`config.mk`:
```
export PLATFORM = ihp-sg13g2
export DESIGN_NAME = pipe_seg_skid_reg_flat
export DESIGN_NICKNAME = d
export VERILOG_FILES = /design/src/rtl/pipe_seg_skid_reg_if.sv /design/src/rtl/pipe_seg_skid_reg.sv /design/src/flat_wrapper.sv
export SDC_FILE = /design/constraint.sdc
export NUM_CORES = 1
export LEC_CHECK = 0
export ABC_AREA = 0
export BUFFER_PORTS_ARGS = -buffer_cell sg13g2_buf_2
export CAP_MARGIN = 0
export CORE_AREA = 25 25 188 191
export CTS_CLUSTER_DIAMETER = 150
export DETAILED_ROUTE_END_ITERATION = 7
export DIE_AREA = 0 0 213 216
export HOLD_SLACK_MARGIN = 0.06
export PLACE_DENSITY = 0.57
export SLEW_MARGIN = 20
export SYNTH_ARGS = -nofsm -noshare
export SYNTH_HDL_FRONTEND = slang
export SYNTH_SLANG_ARGS = --single-unit
```
`constraint.sdc`:
```
create_clock -name clk -period 3.1 [get_ports clk]
set_input_delay 0.93 -clock clk [delete_from_list [all_inputs] [get_ports clk]]
set_output_delay 0.93 -clock clk [all_outputs]
set_load 0.01 [all_outputs]
```
`src/rtl/pipe_seg_skid_reg_if.sv`:
```
// pipe_seg_skid_reg_if: upstream and downstream valid/ready beats of one pipeline segment
interface pipe_seg_skid_reg_if #(
    parameter int DATA_W  = 64,
    parameter int CTRL_W  = 16,
    parameter int PULSE_W = 2
);
    logic               in_valid;
    logic               in_ready;
    logic [DATA_W-1:0]  in_data;
    logic [CTRL_W-1:0]  in_ctrl;
    logic [PULSE_W-1:0] in_pulse_req;
    logic               out_valid;
    logic               out_ready;
    logic [DATA_W-1:0]  out_data;
    logic [CTRL_W-1:0]  out_ctrl;
    logic [PULSE_W-1:0] out_pulse;
    modport master (
        output in_valid, in_data, in_ctrl, in_pulse_req, out_ready,
        input  in_ready, out_valid, out_data, out_ctrl, out_pulse
    );
    modport slave (
        input  in_valid, in_data, in_ctrl, in_pulse_req, out_ready,
        output in_ready, out_valid, out_data, out_ctrl, out_pulse
    );
endinterface

```
`src/rtl/pipe_seg_skid_reg.sv`:
```
// pipe_seg_skid_reg: registered pipeline segment with flush, first-presentation pulses and stall counter; PIPE_SEG_SKID_EN adds a skid entry and registered in_ready
module pipe_seg_skid_reg #(
    parameter int DATA_W  = 64,
    parameter int CTRL_W  = 16,
    parameter int PULSE_W = 2
) (
    input  logic                clk,
    input  logic                rst,
    input  logic                flush_i,
    pipe_seg_skid_reg_if.slave  bus,
    output logic [15:0]         stall_cnt
);
`ifdef PIPE_SEG_SKID_EN
    typedef enum logic [1:0] {EMPTY, FULL, SKID} state_t;
`else
    typedef enum logic [0:0] {EMPTY, FULL} state_t;
`endif
    state_t             state, state_nxt;
    logic               in_beat, out_beat, load_main;
    logic [DATA_W-1:0]  main_data, src_data;
    logic [CTRL_W-1:0]  main_ctrl, src_ctrl;
    logic [PULSE_W-1:0] pulse_q, src_pulse;
    assign in_beat       = bus.in_valid & bus.in_ready;
    assign out_beat      = bus.out_valid & bus.out_ready;
    assign bus.out_valid = state != EMPTY;
    assign bus.out_data  = main_data;
    assign bus.out_ctrl  = main_ctrl;
    assign bus.out_pulse = pulse_q;
`ifdef PIPE_SEG_SKID_EN
    logic               load_skid, ready_q;
    logic [DATA_W-1:0]  skid_data;
    logic [CTRL_W-1:0]  skid_ctrl;
    logic [PULSE_W-1:0] skid_pulse;
    assign src_data     = state == SKID ? skid_data : bus.in_data;
    assign src_ctrl     = state == SKID ? skid_ctrl : bus.in_ctrl;
    assign src_pulse    = state == SKID ? skid_pulse : bus.in_pulse_req;
    assign bus.in_ready = ready_q;
    // next state and register load enables; the main register reloads from skid when it drains
    always_comb begin
        state_nxt = state;
        load_main = 1'b0;
        load_skid = 1'b0;
        if (flush_i) state_nxt = EMPTY;
        else case (state)
            EMPTY: begin
                load_main = in_beat;
                state_nxt = in_beat ? FULL : EMPTY;
            end
            FULL: begin
                load_main = in_beat & out_beat;
                load_skid = in_beat & ~out_beat;
                state_nxt = in_beat ? (out_beat ? FULL : SKID) : (out_beat ? EMPTY : FULL);
            end
            default: begin
                load_main = out_beat;
                state_nxt = out_beat ? FULL : SKID;
            end
        endcase
    end
    // skid entry captures the beat that arrives while the main register is stalled
    always_ff @(posedge clk)
        if (rst) begin
            skid_data  <= '0;
            skid_ctrl  <= '0;
            skid_pulse <= '0;
        end else if (load_skid) begin
            skid_data  <= bus.in_data;
            skid_ctrl  <= bus.in_ctrl;
            skid_pulse <= bus.in_pulse_req;
        end
    // in_ready is precomputed from the next state so upstream never sees out_ready combinationally
    always_ff @(posedge clk)
        ready_q <= rst | (state_nxt != SKID);
`else
    assign src_data     = bus.in_data;
    assign src_ctrl     = bus.in_ctrl;
    assign src_pulse    = bus.in_pulse_req;
    assign bus.in_ready = ~bus.out_valid | bus.out_ready;
    // single-entry next state; an input beat in FULL always coincides with an output beat
    always_comb begin
        load_main = in_beat & ~flush_i;
        state_nxt = flush_i ? EMPTY : in_beat ? FULL : out_beat ? EMPTY : state;
    end
`endif
    // state register
    always_ff @(posedge clk)
        state <= rst ? EMPTY : state_nxt;
    // main register; the pulse register is set only in the cycle a new entry is first presented
    always_ff @(posedge clk)
        if (rst || flush_i) begin
            main_data <= '0;
            main_ctrl <= '0;
            pulse_q   <= '0;
        end else begin
            pulse_q <= load_main ? src_pulse : '0;
            if (load_main) begin
                main_data <= src_data;
                main_ctrl <= src_ctrl;
            end
        end
    // saturating count of stalled output cycles, cleared only by reset
    always_ff @(posedge clk)
        if (rst) stall_cnt <= '0;
        else if (bus.out_valid & ~bus.out_ready & ~&stall_cnt) stall_cnt <= stall_cnt + 16'd1;
endmodule
```
`src/flat_wrapper.sv`:
```
// flat-port wrapper written by rule: the top's interface ports become plain ports
module pipe_seg_skid_reg_flat 
#(
    parameter int DATA_W  = 64,
    parameter int CTRL_W  = 16,
    parameter int PULSE_W = 2
)
  (clk, rst, flush_i, stall_cnt, bus_in_valid, bus_in_data, bus_in_ctrl, bus_in_pulse_req, bus_out_ready, bus_in_ready, bus_out_valid, bus_out_data, bus_out_ctrl, bus_out_pulse);
  pipe_seg_skid_reg_if #(.DATA_W(DATA_W), .CTRL_W(CTRL_W), .PULSE_W(PULSE_W)) bus_i ();
  input  logic clk;
  input  logic rst;
  input  logic flush_i;
  output logic [15:0] stall_cnt;
  input wire logic [$bits(bus_i.in_valid)-1:0] bus_in_valid;
  input wire logic [$bits(bus_i.in_data)-1:0] bus_in_data;
  input wire logic [$bits(bus_i.in_ctrl)-1:0] bus_in_ctrl;
  input wire logic [$bits(bus_i.in_pulse_req)-1:0] bus_in_pulse_req;
  input wire logic [$bits(bus_i.out_ready)-1:0] bus_out_ready;
  output wire logic [$bits(bus_i.in_ready)-1:0] bus_in_ready;
  output wire logic [$bits(bus_i.out_valid)-1:0] bus_out_valid;
  output wire logic [$bits(bus_i.out_data)-1:0] bus_out_data;
  output wire logic [$bits(bus_i.out_ctrl)-1:0] bus_out_ctrl;
  output wire logic [$bits(bus_i.out_pulse)-1:0] bus_out_pulse;
  assign bus_i.in_valid = bus_in_valid;
  assign bus_i.in_data = bus_in_data;
  assign bus_i.in_ctrl = bus_in_ctrl;
  assign bus_i.in_pulse_req = bus_in_pulse_req;
  assign bus_i.out_ready = bus_out_ready;
  assign bus_in_ready = bus_i.in_ready;
  assign bus_out_valid = bus_i.out_valid;
  assign bus_out_data = bus_i.out_data;
  assign bus_out_ctrl = bus_i.out_ctrl;
  assign bus_out_pulse = bus_i.out_pulse;
  pipe_seg_skid_reg #(.DATA_W(DATA_W), .CTRL_W(CTRL_W), .PULSE_W(PULSE_W)) u_core (.clk(clk), .rst(rst), .flush_i(flush_i), .bus(bus_i), .stall_cnt(stall_cnt));
endmodule
```
Word level (Yosys, flattened, before mapping)
Cells that the tools add are included.

operators by class
  add/subtract/negate cells = 1
  multiplexer cells = 2
  bitwise operators = 10
  reduce and logical (&&, ||, !) cells = 6

operator list
  kind                                            number
  adder 16 x 1 -> 16 bit (second input constant)  1
  AND reduction 16 bit                            1
  bitwise AND 1 bit                               5
  NOT 1 bit                                       4
  OR reduction 2 bit                              2
  2-to-1 mux 1 bit                                2
  nonzero test 2 bit                              1
  logical NOT 1 bit                               1
  logical OR 1 bit                                1
  bitwise OR 1 bit                                1

storage, ports and cells
  register bits = 99
  bits of input ports = 87
  output and inout bits = 100
  word-level logic and storage cells = 24

Logic depth before layout (Yosys ltp)
Gate-level depths: netlist of the first run.

  word-level depth = 6
  gate-level depth with buffers = 7
  depth with buffers taken out = 4

Worst setup path before layout of the first run
Ideal clock, no wire load.

  kind = input -> output
  start point = input port bus_out_ready
  end point = output port bus_in_ready
  arrival = 1.111 ns
  required time = 2.170 ns
  setup slack = 1.059 ns
  stages on the path = 2
  buffers on the path = 1
  cell sequence = nand2b_1 buf_2

on the way
  cells in the longest elaborated chain, start to end = 1

RTL lines
  element             line                     RTL
  start: declaration  flat_wrapper.sv:18       input wire logic [$bits(bus_i.out_ready)-1:0] bus_out_ready;
  bitwise OR 1 bit    pipe_seg_skid_reg.sv:78  assign bus.in_ready = ~bus.out_valid | bus.out_ready;
  end: declaration    flat_wrapper.sv:19       output wire logic [$bits(bus_i.in_ready)-1:0] bus_in_ready;

No other way between the ends.

Worst setup path in the final report of the first run
Ends and elaborated chain as after synthesis.

==> results of run 1 <==
## metrics by stage
step	util	cells	power [mW]	hold slack [ns]	worst slack (ns)
global placement	0.3909	755	1.963	0.2840	0.9389
detailed placement	0.3909	755	1.966	0.2906	0.9102
global route	0.4220	785	3.225	0.3099	0.9303
finish	0.4220	785	3.126	0.2946	0.9501
CTS	0.4220	785	3.158	0.2995	0.9515
floorplan	-	560	1.871	0.3000	1.059
## kinds of logic after synthesis
family | Yosys count | synth area share
mux | 5 | 0.01156
buf+inv | 42 | 0.03770
flops | 99 | 0.6182
other cells | 1 | 0.0009251
compound gates | 94 | 0.1087
simple gates | 221 | 0.2229
## layout by cell type, fill, tap and decap left out, types with 2 or more instances in the layout
cell | Yosys | layout
a21oi_1 | 92 | 92
and4_1 | 2 | 2
buf_1 | 30 | 40
buf_16 | 0 | 16
buf_2 | 1 | 186
dfrbpq_1 | 99 | 99
inv_1 | 10 | 23
mux2_1 | 5 | 5
nand2_1 | 164 | 164
nand3_1 | 9 | 9
nand4_1 | 6 | 6
nor2_1 | 10 | 10
nor2b_1 | 6 | 6
nor3_1 | 10 | 10
nor3_2 | 2 | 2
nor4_1 | 4 | 4
o21ai_1 | 2 | 2
or2_1 | 2 | 2
tiehi | 1 | 99
## sequential cells by signal, summed over array words and instances (netlist names)
name                  count
u_core.bus.out_data      64
u_core.bus.out_ctrl      16
u_core.stall_cnt         16
u_core.bus.out_pulse      2
u_core.bus.out_valid      1
## layout make-up
| cell class | count | area [um^2] | area share |
|---|---|---|---|
| Multi-Input combinational cell | 320 | 2693 | 0.2420 |
| Tie cell | 99 | 718.5 | 0.06457 |
| Clock inverter | 13 | 70.76 | 0.006359 |
| Clock buffer | 17 | 749.3 | 0.06734 |
| Timing Repair Buffer | 227 | 1992 | 0.1790 |
| Sequential cell | 99 | 4850 | 0.4358 |
| Inverter | 10 | 54.43 | 0.004892 |
## layer usage
metal / vias up / global-route usage / share of wire
Metal1: 2140 / - / -
Metal2: 1760 / 0.1476 / 0.56
Metal3: 16 / 0.09281 / 0.44
Metal4: 0 / 0.0007476 / 0.0060
Metal5: - / 0 / 0
## power groups by stage
stage	combinational, mW	sequential (mW)	clock (mW)
6_report	0.166	1.78	1.18
5_1_grt	0.189	1.78	1.25
4_1_cts	0.168	1.78	1.21
3_5_place_dp	0.168	1.80	0
3_3_place_gp	0.165	1.80	0
2_1_floorplan	0.0687	1.80	0
## path summary, 6_finish.rpt
| kind | from | to | slack [ns] | depth (start not counted) |
|---|---|---|---|---|
| max | bus_out_ready | bus_in_ready | 0.95 | 3 |
| min | u_core.bus.out_data[7]$_SDFFE_PP0P_ | u_core.bus.out_data[7]$_SDFFE_PP0P_ | 0.29 | 2 |
| max reg2reg | u_core.bus.out_valid$_SDFFE_PP0P_ | u_core.bus.out_data[27]$_SDFFE_PP0P_ | 1.69 | 7 |
| min reg2reg | u_core.bus.out_data[7]$_SDFFE_PP0P_ | u_core.bus.out_data[7]$_SDFFE_PP0P_ | 0.29 | 2 |
## worst min-delay path, stage by stage (launching register included)
cell and delay, ns:
dfrbpq_1 0.17, nand2_1 0.03, a21oi_1 0.05
## Yosys cell counts, drive strengths merged
library cell,number,share of area
and4,2,0.0037
nand3b,1,0.0016
or4,1,0.0021
nor2,10,0.0093
dfrbpq,99,0.62
buf,32,0.031
o21ai,2,0.0023
inv,10,0.0069
or2,3,0.0037
nand2,164,0.15
tiehi,1,0.00093
and3,1,0.0016
nor4,4,0.0056
a21oi,92,0.11
nor2b,6,0.0069
and2,1,0.0012
nand2b,1,0.0012
nand4,6,0.0083
nor3,12,0.016
mux2,5,0.012
nand3,9,0.010
==> flow_summary.ini, run 1 <==
[clocking]
cts_tree = done
clk_latency_ns = 0.30
htreeDepth = 4
ctsHoldBuffers = 0
cts_root_buffer = buf_8
numCtsBuffers = 17
cts_buffer_depth = 2
cts_setup_buffers = 0
clock_sinks = 99
post_cts_resized = 0
clkSlewWorstSetupHoldPaths_ns = 0.03

[synth]
syn_area_per_cell_um2 = 16.98
synth_cells = 462
yosysWarnings = 1
ys_ff_latch = 99
netlist_area_um2 = 7845
seq_area_frac_synth = 0.6182
synth_cell_types = 25

[die]
coreArea_um2 = 26370
taps = 0
ios = 187
dieArea_um2 = 46010
initial_utilization = 0.2975
die_width_um = 213
die_y_um = 216
rows = 43

[routing]
wl_per_cell_um = 26.07
wl_metal2_mm = 11.41
dr.pass1.iters = 4
wl_metal3_mm = 8.926
num_vias = 3916
drtIter0Drc = 132
route.detailed.drc = 0
avgViaCountPerCell = 4.989
dr_wl_metal4_um = 123
wl_mm = 20.46
ant_nets = 0

[placed_design]
port-buffer-count = 186
dpl_cell_area_um2 = 10310
place.gp.congestion = 0.5725
dp_hpwl_mm = 17.10

[timing]
period_needed_ns = 2.150
finalMaxSlewViolations = 0
clock_skew_ns = 0.003516
hold_violations = 0
drv_fanout = 1
final.setup.tns_ns = 0
timing.fmax_mhz = 465.1
relSlewSlack = 0.8770
finalCritPeriodShare = 0.6935
finalSetupViolCount = 0
worstMarginPinSlew_ns = 0.3083
grt_setup_unrepaired = no

[power]
power_density_nw_per_um2 = 280.9
switchingPower_mw = 0.5020
ir_drop_uv = 2521
switching_share = 0.1606
pwr-share-comb = 0.053
pwr-share-seq = 0.570
leakage_nw = 999.0
pwr-share-clk = 0.377
p_int_mw = 2.623

[final_layout]
area_delta_synth_final_pct = 41.84
drive_gt1_frac = 0.2650
final_net_count = 861
design_area_um2 = 11130
fillerInstances = 1673
diodes = 0

[global_route]
grt_util_all_layers = 0.05897
grt_pass1_wl_mm = 30.13
antenna_found_initial = 0
grt_max_degree = 17
grt_pass1_vias = 4173
overflow = 0

[run_status]
failed_checks = fanout limit
status = complete, but fails checks

[setup_path]
path_buf_inv = 2
path_cells = buf_2 -> nand2b_1 -> buf_2
start_kind = input pin
arrival_ns = 1.22
slowest_delay_ns = 0.11
crit_top_cell = buf_2
cp.required_ns = 2.17
critPathKind = input pin to output pin
worstSetupEndpointType = output pin
crit_slowest_cell = nand2b_1
path_delay_family = buffers and inverters
critPathMaxFanout = 3

[min_path]
hold_class = register to register

[run]
cap_violations = 0
Power figures use the tool's default switching activity.
==> inputs of run 2 (changes only) <==
- PLACE_DENSITY: 0.57 -> 0.59
- clock period: 3.1 -> 1.79 ns (I/O delays scaled with it)
==> run 2 against run 1 <==
  * Cell area up 0.88%
  * Register-to-register slack lost 1.2 ns
  * Utilization up 0.37 points
  * Clock power increased by 75%
  * Routed wire length shrank 1.9%
  * Clock skew hardly changed
  * Via count down 1.4%
  * Hold slack lost 0.0015 ns
  * The flow still finishes with violations (fanout limit)
  * Count of clock-buffer cells in the layout did not move
  * Critical endpoint unchanged
  * Combinational power up 77%
  * Sequential share of layout area down 0.38 points
  * Die area unchanged
==> flow_summary.ini, run 2 (synthesized netlist as in run 1, its figures left out) <==
[final_layout]
fillerInstances = 1678
largest_reg_flops = 64
drive_gt1_frac = 0.2676
area_delta_synth_final_pct = 43.09
layout_common_cells = buf_2 (191), nand2_1 (164), dfrbpq_1 (99), tiehi (99), a21oi_1 (92)
final_common_cell = buf_2
stdcell_count = 796
final_net_count = 872
diodes = 0

[global_route]
grt_pass1_vias = 4139
overflow = 0
grt.metal4_usage = 0
grt_max_degree = 17
antenna_found_initial = 0
grtUsagemetal2 = 0.1386
use_metal3 = 0.09819
top_usage_layer = Metal2
grt_pass1_wl_mm = 29.60
grt_util_all_layers = 0.05829

[setup_path]
critPathKind = input pin to output pin
r2r_slack_ns = 0.46
timing.rr.start = u_core.stall_cnt[1]$_SDFFE_PP0P_
crit_slowest_cell = nand2b_1
worstSetupEndpointType = output pin
crit_top_cell = buf_2
crit_cells = 4
ff2ff_path_depth = 4
cp.required_ns = 1.25
start_kind = input pin
reg2reg_to = u_core.stall_cnt[10]$_SDFFE_PP0P_
path_buf_inv = 3
critPathCapture = bus_in_ready
arrival_ns = 1.05
critPathMaxFanout = 6
path_cells = buf_2 -> nand2b_1 -> buf_1 -> buf_2
slowest_delay_ns = 0.19
path_delay_family = buffers and inverters
crit_path_start = bus_out_ready

[die]
die_width_um = 213
initial_utilization = 0.2975
taps = 0
die_y_um = 216
coreArea_um2 = 26370
dieArea_um2 = 46010
ios = 187
rows = 43

[timing]
grt_setup_unrepaired = no
relSlewSlack = 0.8820
finalCritPeriodShare = 0.8862
finalMaxSlewViolations = 0
timing.fmax_mhz = 630.4
drv_fanout = 1
final.setup.tns_ns = 0
fin_ws_ns = 0.2037
hold_violations = 0
fin_hold_ws_ns = 0.2931
worstMarginPinSlew_ns = 0.2959
period_needed_ns = 1.586
finalSetupViolCount = 0
clock_skew_ns = 0.003590

[clocking]
cts_buffer_depth = 2
cts_root_buffer = buf_8
post_cts_resized = 0
htreeDepth = 4
cts_setup_buffers = 0
cts_tree = done
clock_sinks = 99
numCtsBuffers = 17
clkSlewWorstSetupHoldPaths_ns = 0.03
clk_latency_ns = 0.30
ctsHoldBuffers = 0

[routing]
wl_mm = 20.07
ant_nets = 0
dr.pass1.iters = 4
avgViaCountPerCell = 4.852
wl_per_cell_um = 25.21
drtIter0Drc = 123
num_vias = 3862
route.detailed.drc = 0

[power]
power_mw = 5.434
power_density_nw_per_um2 = 484.1
ir_drop_uv = 4768
leakage_nw = 997.0

[run_status]
failed_checks = fanout limit
status = complete, but fails checks

[run]
cap_violations = 0

[placed_design]
port-buffer-count = 186
dp_hpwl_mm = 16.47
placement.setup.worst_slack_ns = 0.1625
place.gp.congestion = 0.5667
dpl.cell_count = 766

[min_path]
hold_class = register to register
==> run 2: changes by cell type in the layout (fill, tap and decap cells not counted) <==
cell and change:
buf_1 +6, buf_8 +1, buf_4 -1, buf_2 +5
==> run 2: worst min-delay path: cells and delay by family, from the launching register on <==
family           cells  cell delay [ns]
AO/OA/AOI/OAI        1             0.05
flip-flops           1             0.17
AND/OR/NAND/NOR      1             0.03
==> run 2: layout make-up <==
cell class | count | area [um^2] | share of cell area
Sequential cell | 99 | 4850 | 0.4320
Multi-Input combinational cell | 320 | 2693 | 0.2399
Timing Repair Buffer | 238 | 2090 | 0.1862
Clock buffer | 17 | 749.3 | 0.06675
Tie cell | 99 | 718.5 | 0.06401
Clock inverter | 13 | 70.76 | 0.006304
Inverter | 10 | 54.43 | 0.004849
==> run 2: power breakdown <==
| part | total (mW) | internal, mW | switching (mW) |
|---|---|---|---|
| Combinational | 0.293 | 0.124 | 0.169 |
| Clock | 2.06 | 1.36 | 0.694 |
| Sequential | 3.09 | 3.07 | 0.0195 |
| Total | 5.43 | 4.55 | 0.883 |
==> run 2: how the worst min path moves through the flow <==
stage,cells past startpoint,startpoint,endpoint,slack (ns)
final,2,u_core.bus.out_data[5]$_SDFFE_PP0P_,u_core.bus.out_data[5]$_SDFFE_PP0P_,0.29
after global routing,2,u_core.bus.out_data[5]$_SDFFE_PP0P_,u_core.bus.out_data[5]$_SDFFE_PP0P_,0.31
after CTS,2,u_core.bus.out_data[24]$_SDFFE_PP0P_,u_core.bus.out_data[24]$_SDFFE_PP0P_,0.30
after detailed placement,2,u_core.bus.out_data[24]$_SDFFE_PP0P_,u_core.bus.out_data[24]$_SDFFE_PP0P_,0.29
after global placement,2,u_core.bus.out_data[19]$_SDFFE_PP0P_,u_core.bus.out_data[19]$_SDFFE_PP0P_,0.28
after floorplan,2,u_core.stall_cnt[3]$_SDFFE_PP0P_,u_core.stall_cnt[3]$_SDFFE_PP0P_,0.30
==> run 2: metal layers <==
metal / wire length (um) / up-vias
Metal5: 0 / -
Metal4: 67 / 0
Metal3: 9533 / 23
Metal2: 10470 / 1679
Metal1: - / 2160
==> run 2: metrics by stage <==
step	util	cell area (um^2)
after floorplan	-	8557
final	0.4257	11230
after global routing	0.4257	11230
after detailed placement	0.3946	10410
after global placement	0.3946	10410
after CTS	0.4257	11230
==> inputs of run 3 (changes only) <==
- clock period: 1.79 -> 1.32 ns (I/O delays scaled with it)
==> run 3 against run 2 <==
  * The run still ends with fanout limit unresolved
  * Clock power up 34%
  * Global-route usage increased by 0.063 points
  * Via count rose by 0.96%
  * Count of clock-buffer cells in the layout is the same
  * Register-to-register slack worse by 0.29 ns
  * Utilization increased by 0.75 points
  * Sequential share of layout area fell by 0.73 points
  * Combinational power rose by 45%
  * Critical path depth down 1
  * Cell area increased by 1.8%
  * Routed wire length up 0.81%
  * Highest routed layer unchanged
==> flow_summary.ini, run 3 (synthesized netlist as in run 1, its figures left out) <==
[timing]
hold_violations = 0
clock_skew_ns = 0.001828
period_needed_ns = 1.245
relSlewSlack = 0.8933
grt_setup_unrepaired = no
finalCritPeriodShare = 0.9431
finalMaxSlewViolations = 0
worstMarginPinSlew_ns = 0.2676
finalSetupViolCount = 0
drv_fanout = 1
timing.fmax_mhz = 803.3
fin_hold_ws_ns = 0.2503

[clocking]
htreeDepth = 4
cts_buffer_depth = 2
clk_latency_ns = 0.30
cts_setup_buffers = 0
cts_tree = done
numCtsBuffers = 17
clkSlewWorstSetupHoldPaths_ns = 0.03
cts_root_buffer = buf_8
clock_sinks = 99
ctsHoldBuffers = 0

[routing]
wl_metal2_mm = 10.54
avgViaCountPerCell = 4.825
wl_mm = 20.23
dr.pass1.iters = 4
wl_per_cell_um = 25.04
top_layer = Metal4
dr_wl_metal4_um = 260
drtIter0Drc = 136
num_vias = 3899
wl_metal3_mm = 9.436
ant_nets = 0
route.detailed.drc = 0

[run_status]
failed_checks = fanout limit
status = complete, but fails checks

[setup_path]
reg2reg_to = u_core.stall_cnt[6]$_SDFFE_PP0P_
cp.required_ns = 0.92
ff2ff_path_depth = 6
crit_path_start = u_core.bus.out_valid$_SDFFE_PP0P_
arrival_ns = 0.85
critPathCapture = bus_in_ready
critPathMaxFanout = 7
timing.rr.start = u_core.stall_cnt[8]$_SDFFE_PP0P_
critPathKind = register to output pin
start_kind = register
r2r_slack_ns = 0.17
worstSetupEndpointType = output pin

[final_layout]
drive_gt1_frac = 0.2884
largest_reg_flops = 64
design_area_um2 = 11420
stdcell_count = 808
area_delta_synth_final_pct = 45.61
layout_common_cells = buf_2 (203), nand2_1 (164), tiehi (99), dfrbpq_1 (98), a21oi_1 (92)
final_common_cell = buf_2
diodes = 0
final_util = 0.4332
final_net_count = 884

[global_route]
overflow = 0
grt_util_all_layers = 0.05891
grt_pass1_vias = 4179
antenna_found_initial = 0
grt_pass1_wl_mm = 29.81
grt_max_degree = 17

[die]
die_width_um = 213
dieArea_um2 = 46010
die_y_um = 216
coreArea_um2 = 26370
rows = 43
initial_utilization = 0.2975
ios = 187
taps = 0

[placed_design]
dpl.cell_count = 778
dp_hpwl_mm = 16.76
port-buffer-count = 186
dpl_cell_area_um2 = 10600
place.gp.congestion = 0.5703

[power]
power_mw = 7.380
leakage_nw = 984.7
power_density_nw_per_um2 = 646.0
ir_drop_uv = 11910

[run]
cap_violations = 0

[min_path]
hold_class = input pin to register
run 3: repair_timing:
action,in CTS,in global routing
resized for setup,1,1
pin swaps,0,0
endpoints found under the setup margin,1,1
run 3: routing by layer:
layer,track usage,vias up
Metal5,0,-
Metal4,0,0
Metal3,0.09871,20
Metal2,0.1407,1691
Metal1,-,2188
run 3: critical path, stage by stage (launching register included):
cell      delay (ns)
dfrbpq_2        0.21
nand2b_1        0.10
buf_2           0.13
buf_2           0.10
run 3: per-stage QoR:
stage | setup TNS (ns) | setup slack (ns)
after CTS | 0 | 0.007587
final | 0 | 0.07511
after floorplan | 0 | 0.05930
after global placement | -0.01321 | -0.01198
after detailed placement | -0.9195 | -0.09212
after global routing | 0 | 0.01917
run 3: cell type report:
class                   instances  area, um^2
inverters                      10       54.43
clock buffers                  17       749.3
tie cells                      99       718.5
repair buffers                250        2286
fillers                      1682       14950
clock inverters                13       70.76
flip-flops and latches         99        4852
multi-input cells             320        2693
run 3: how the worst min path moves through the flow:
| stage | start | to | depth (start not counted) |
|---|---|---|---|
| 5_1_grt | bus_in_pulse_req[0] | u_core.bus.out_pulse[0]$_SDFF_PP0_ | 3 |
| 3_3_place_gp | u_core.bus.out_data[52]$_SDFFE_PP0P_ | u_core.bus.out_data[52]$_SDFFE_PP0P_ | 2 |
| 2_1_floorplan | u_core.stall_cnt[3]$_SDFFE_PP0P_ | u_core.stall_cnt[3]$_SDFFE_PP0P_ | 2 |
| 4_1_cts | bus_in_pulse_req[1] | u_core.bus.out_pulse[1]$_SDFF_PP0_ | 3 |
| 6_report | bus_in_pulse_req[1] | u_core.bus.out_pulse[1]$_SDFF_PP0_ | 3 |
| 3_5_place_dp | u_core.bus.out_data[11]$_SDFFE_PP0P_ | u_core.bus.out_data[11]$_SDFFE_PP0P_ | 2 |
run 3: where the power goes:
part           internal, mW  switching (mW)
Sequential             4.16          0.0240
Clock                  1.84           0.930
Combinational         0.188           0.235
Total                  6.19            1.19
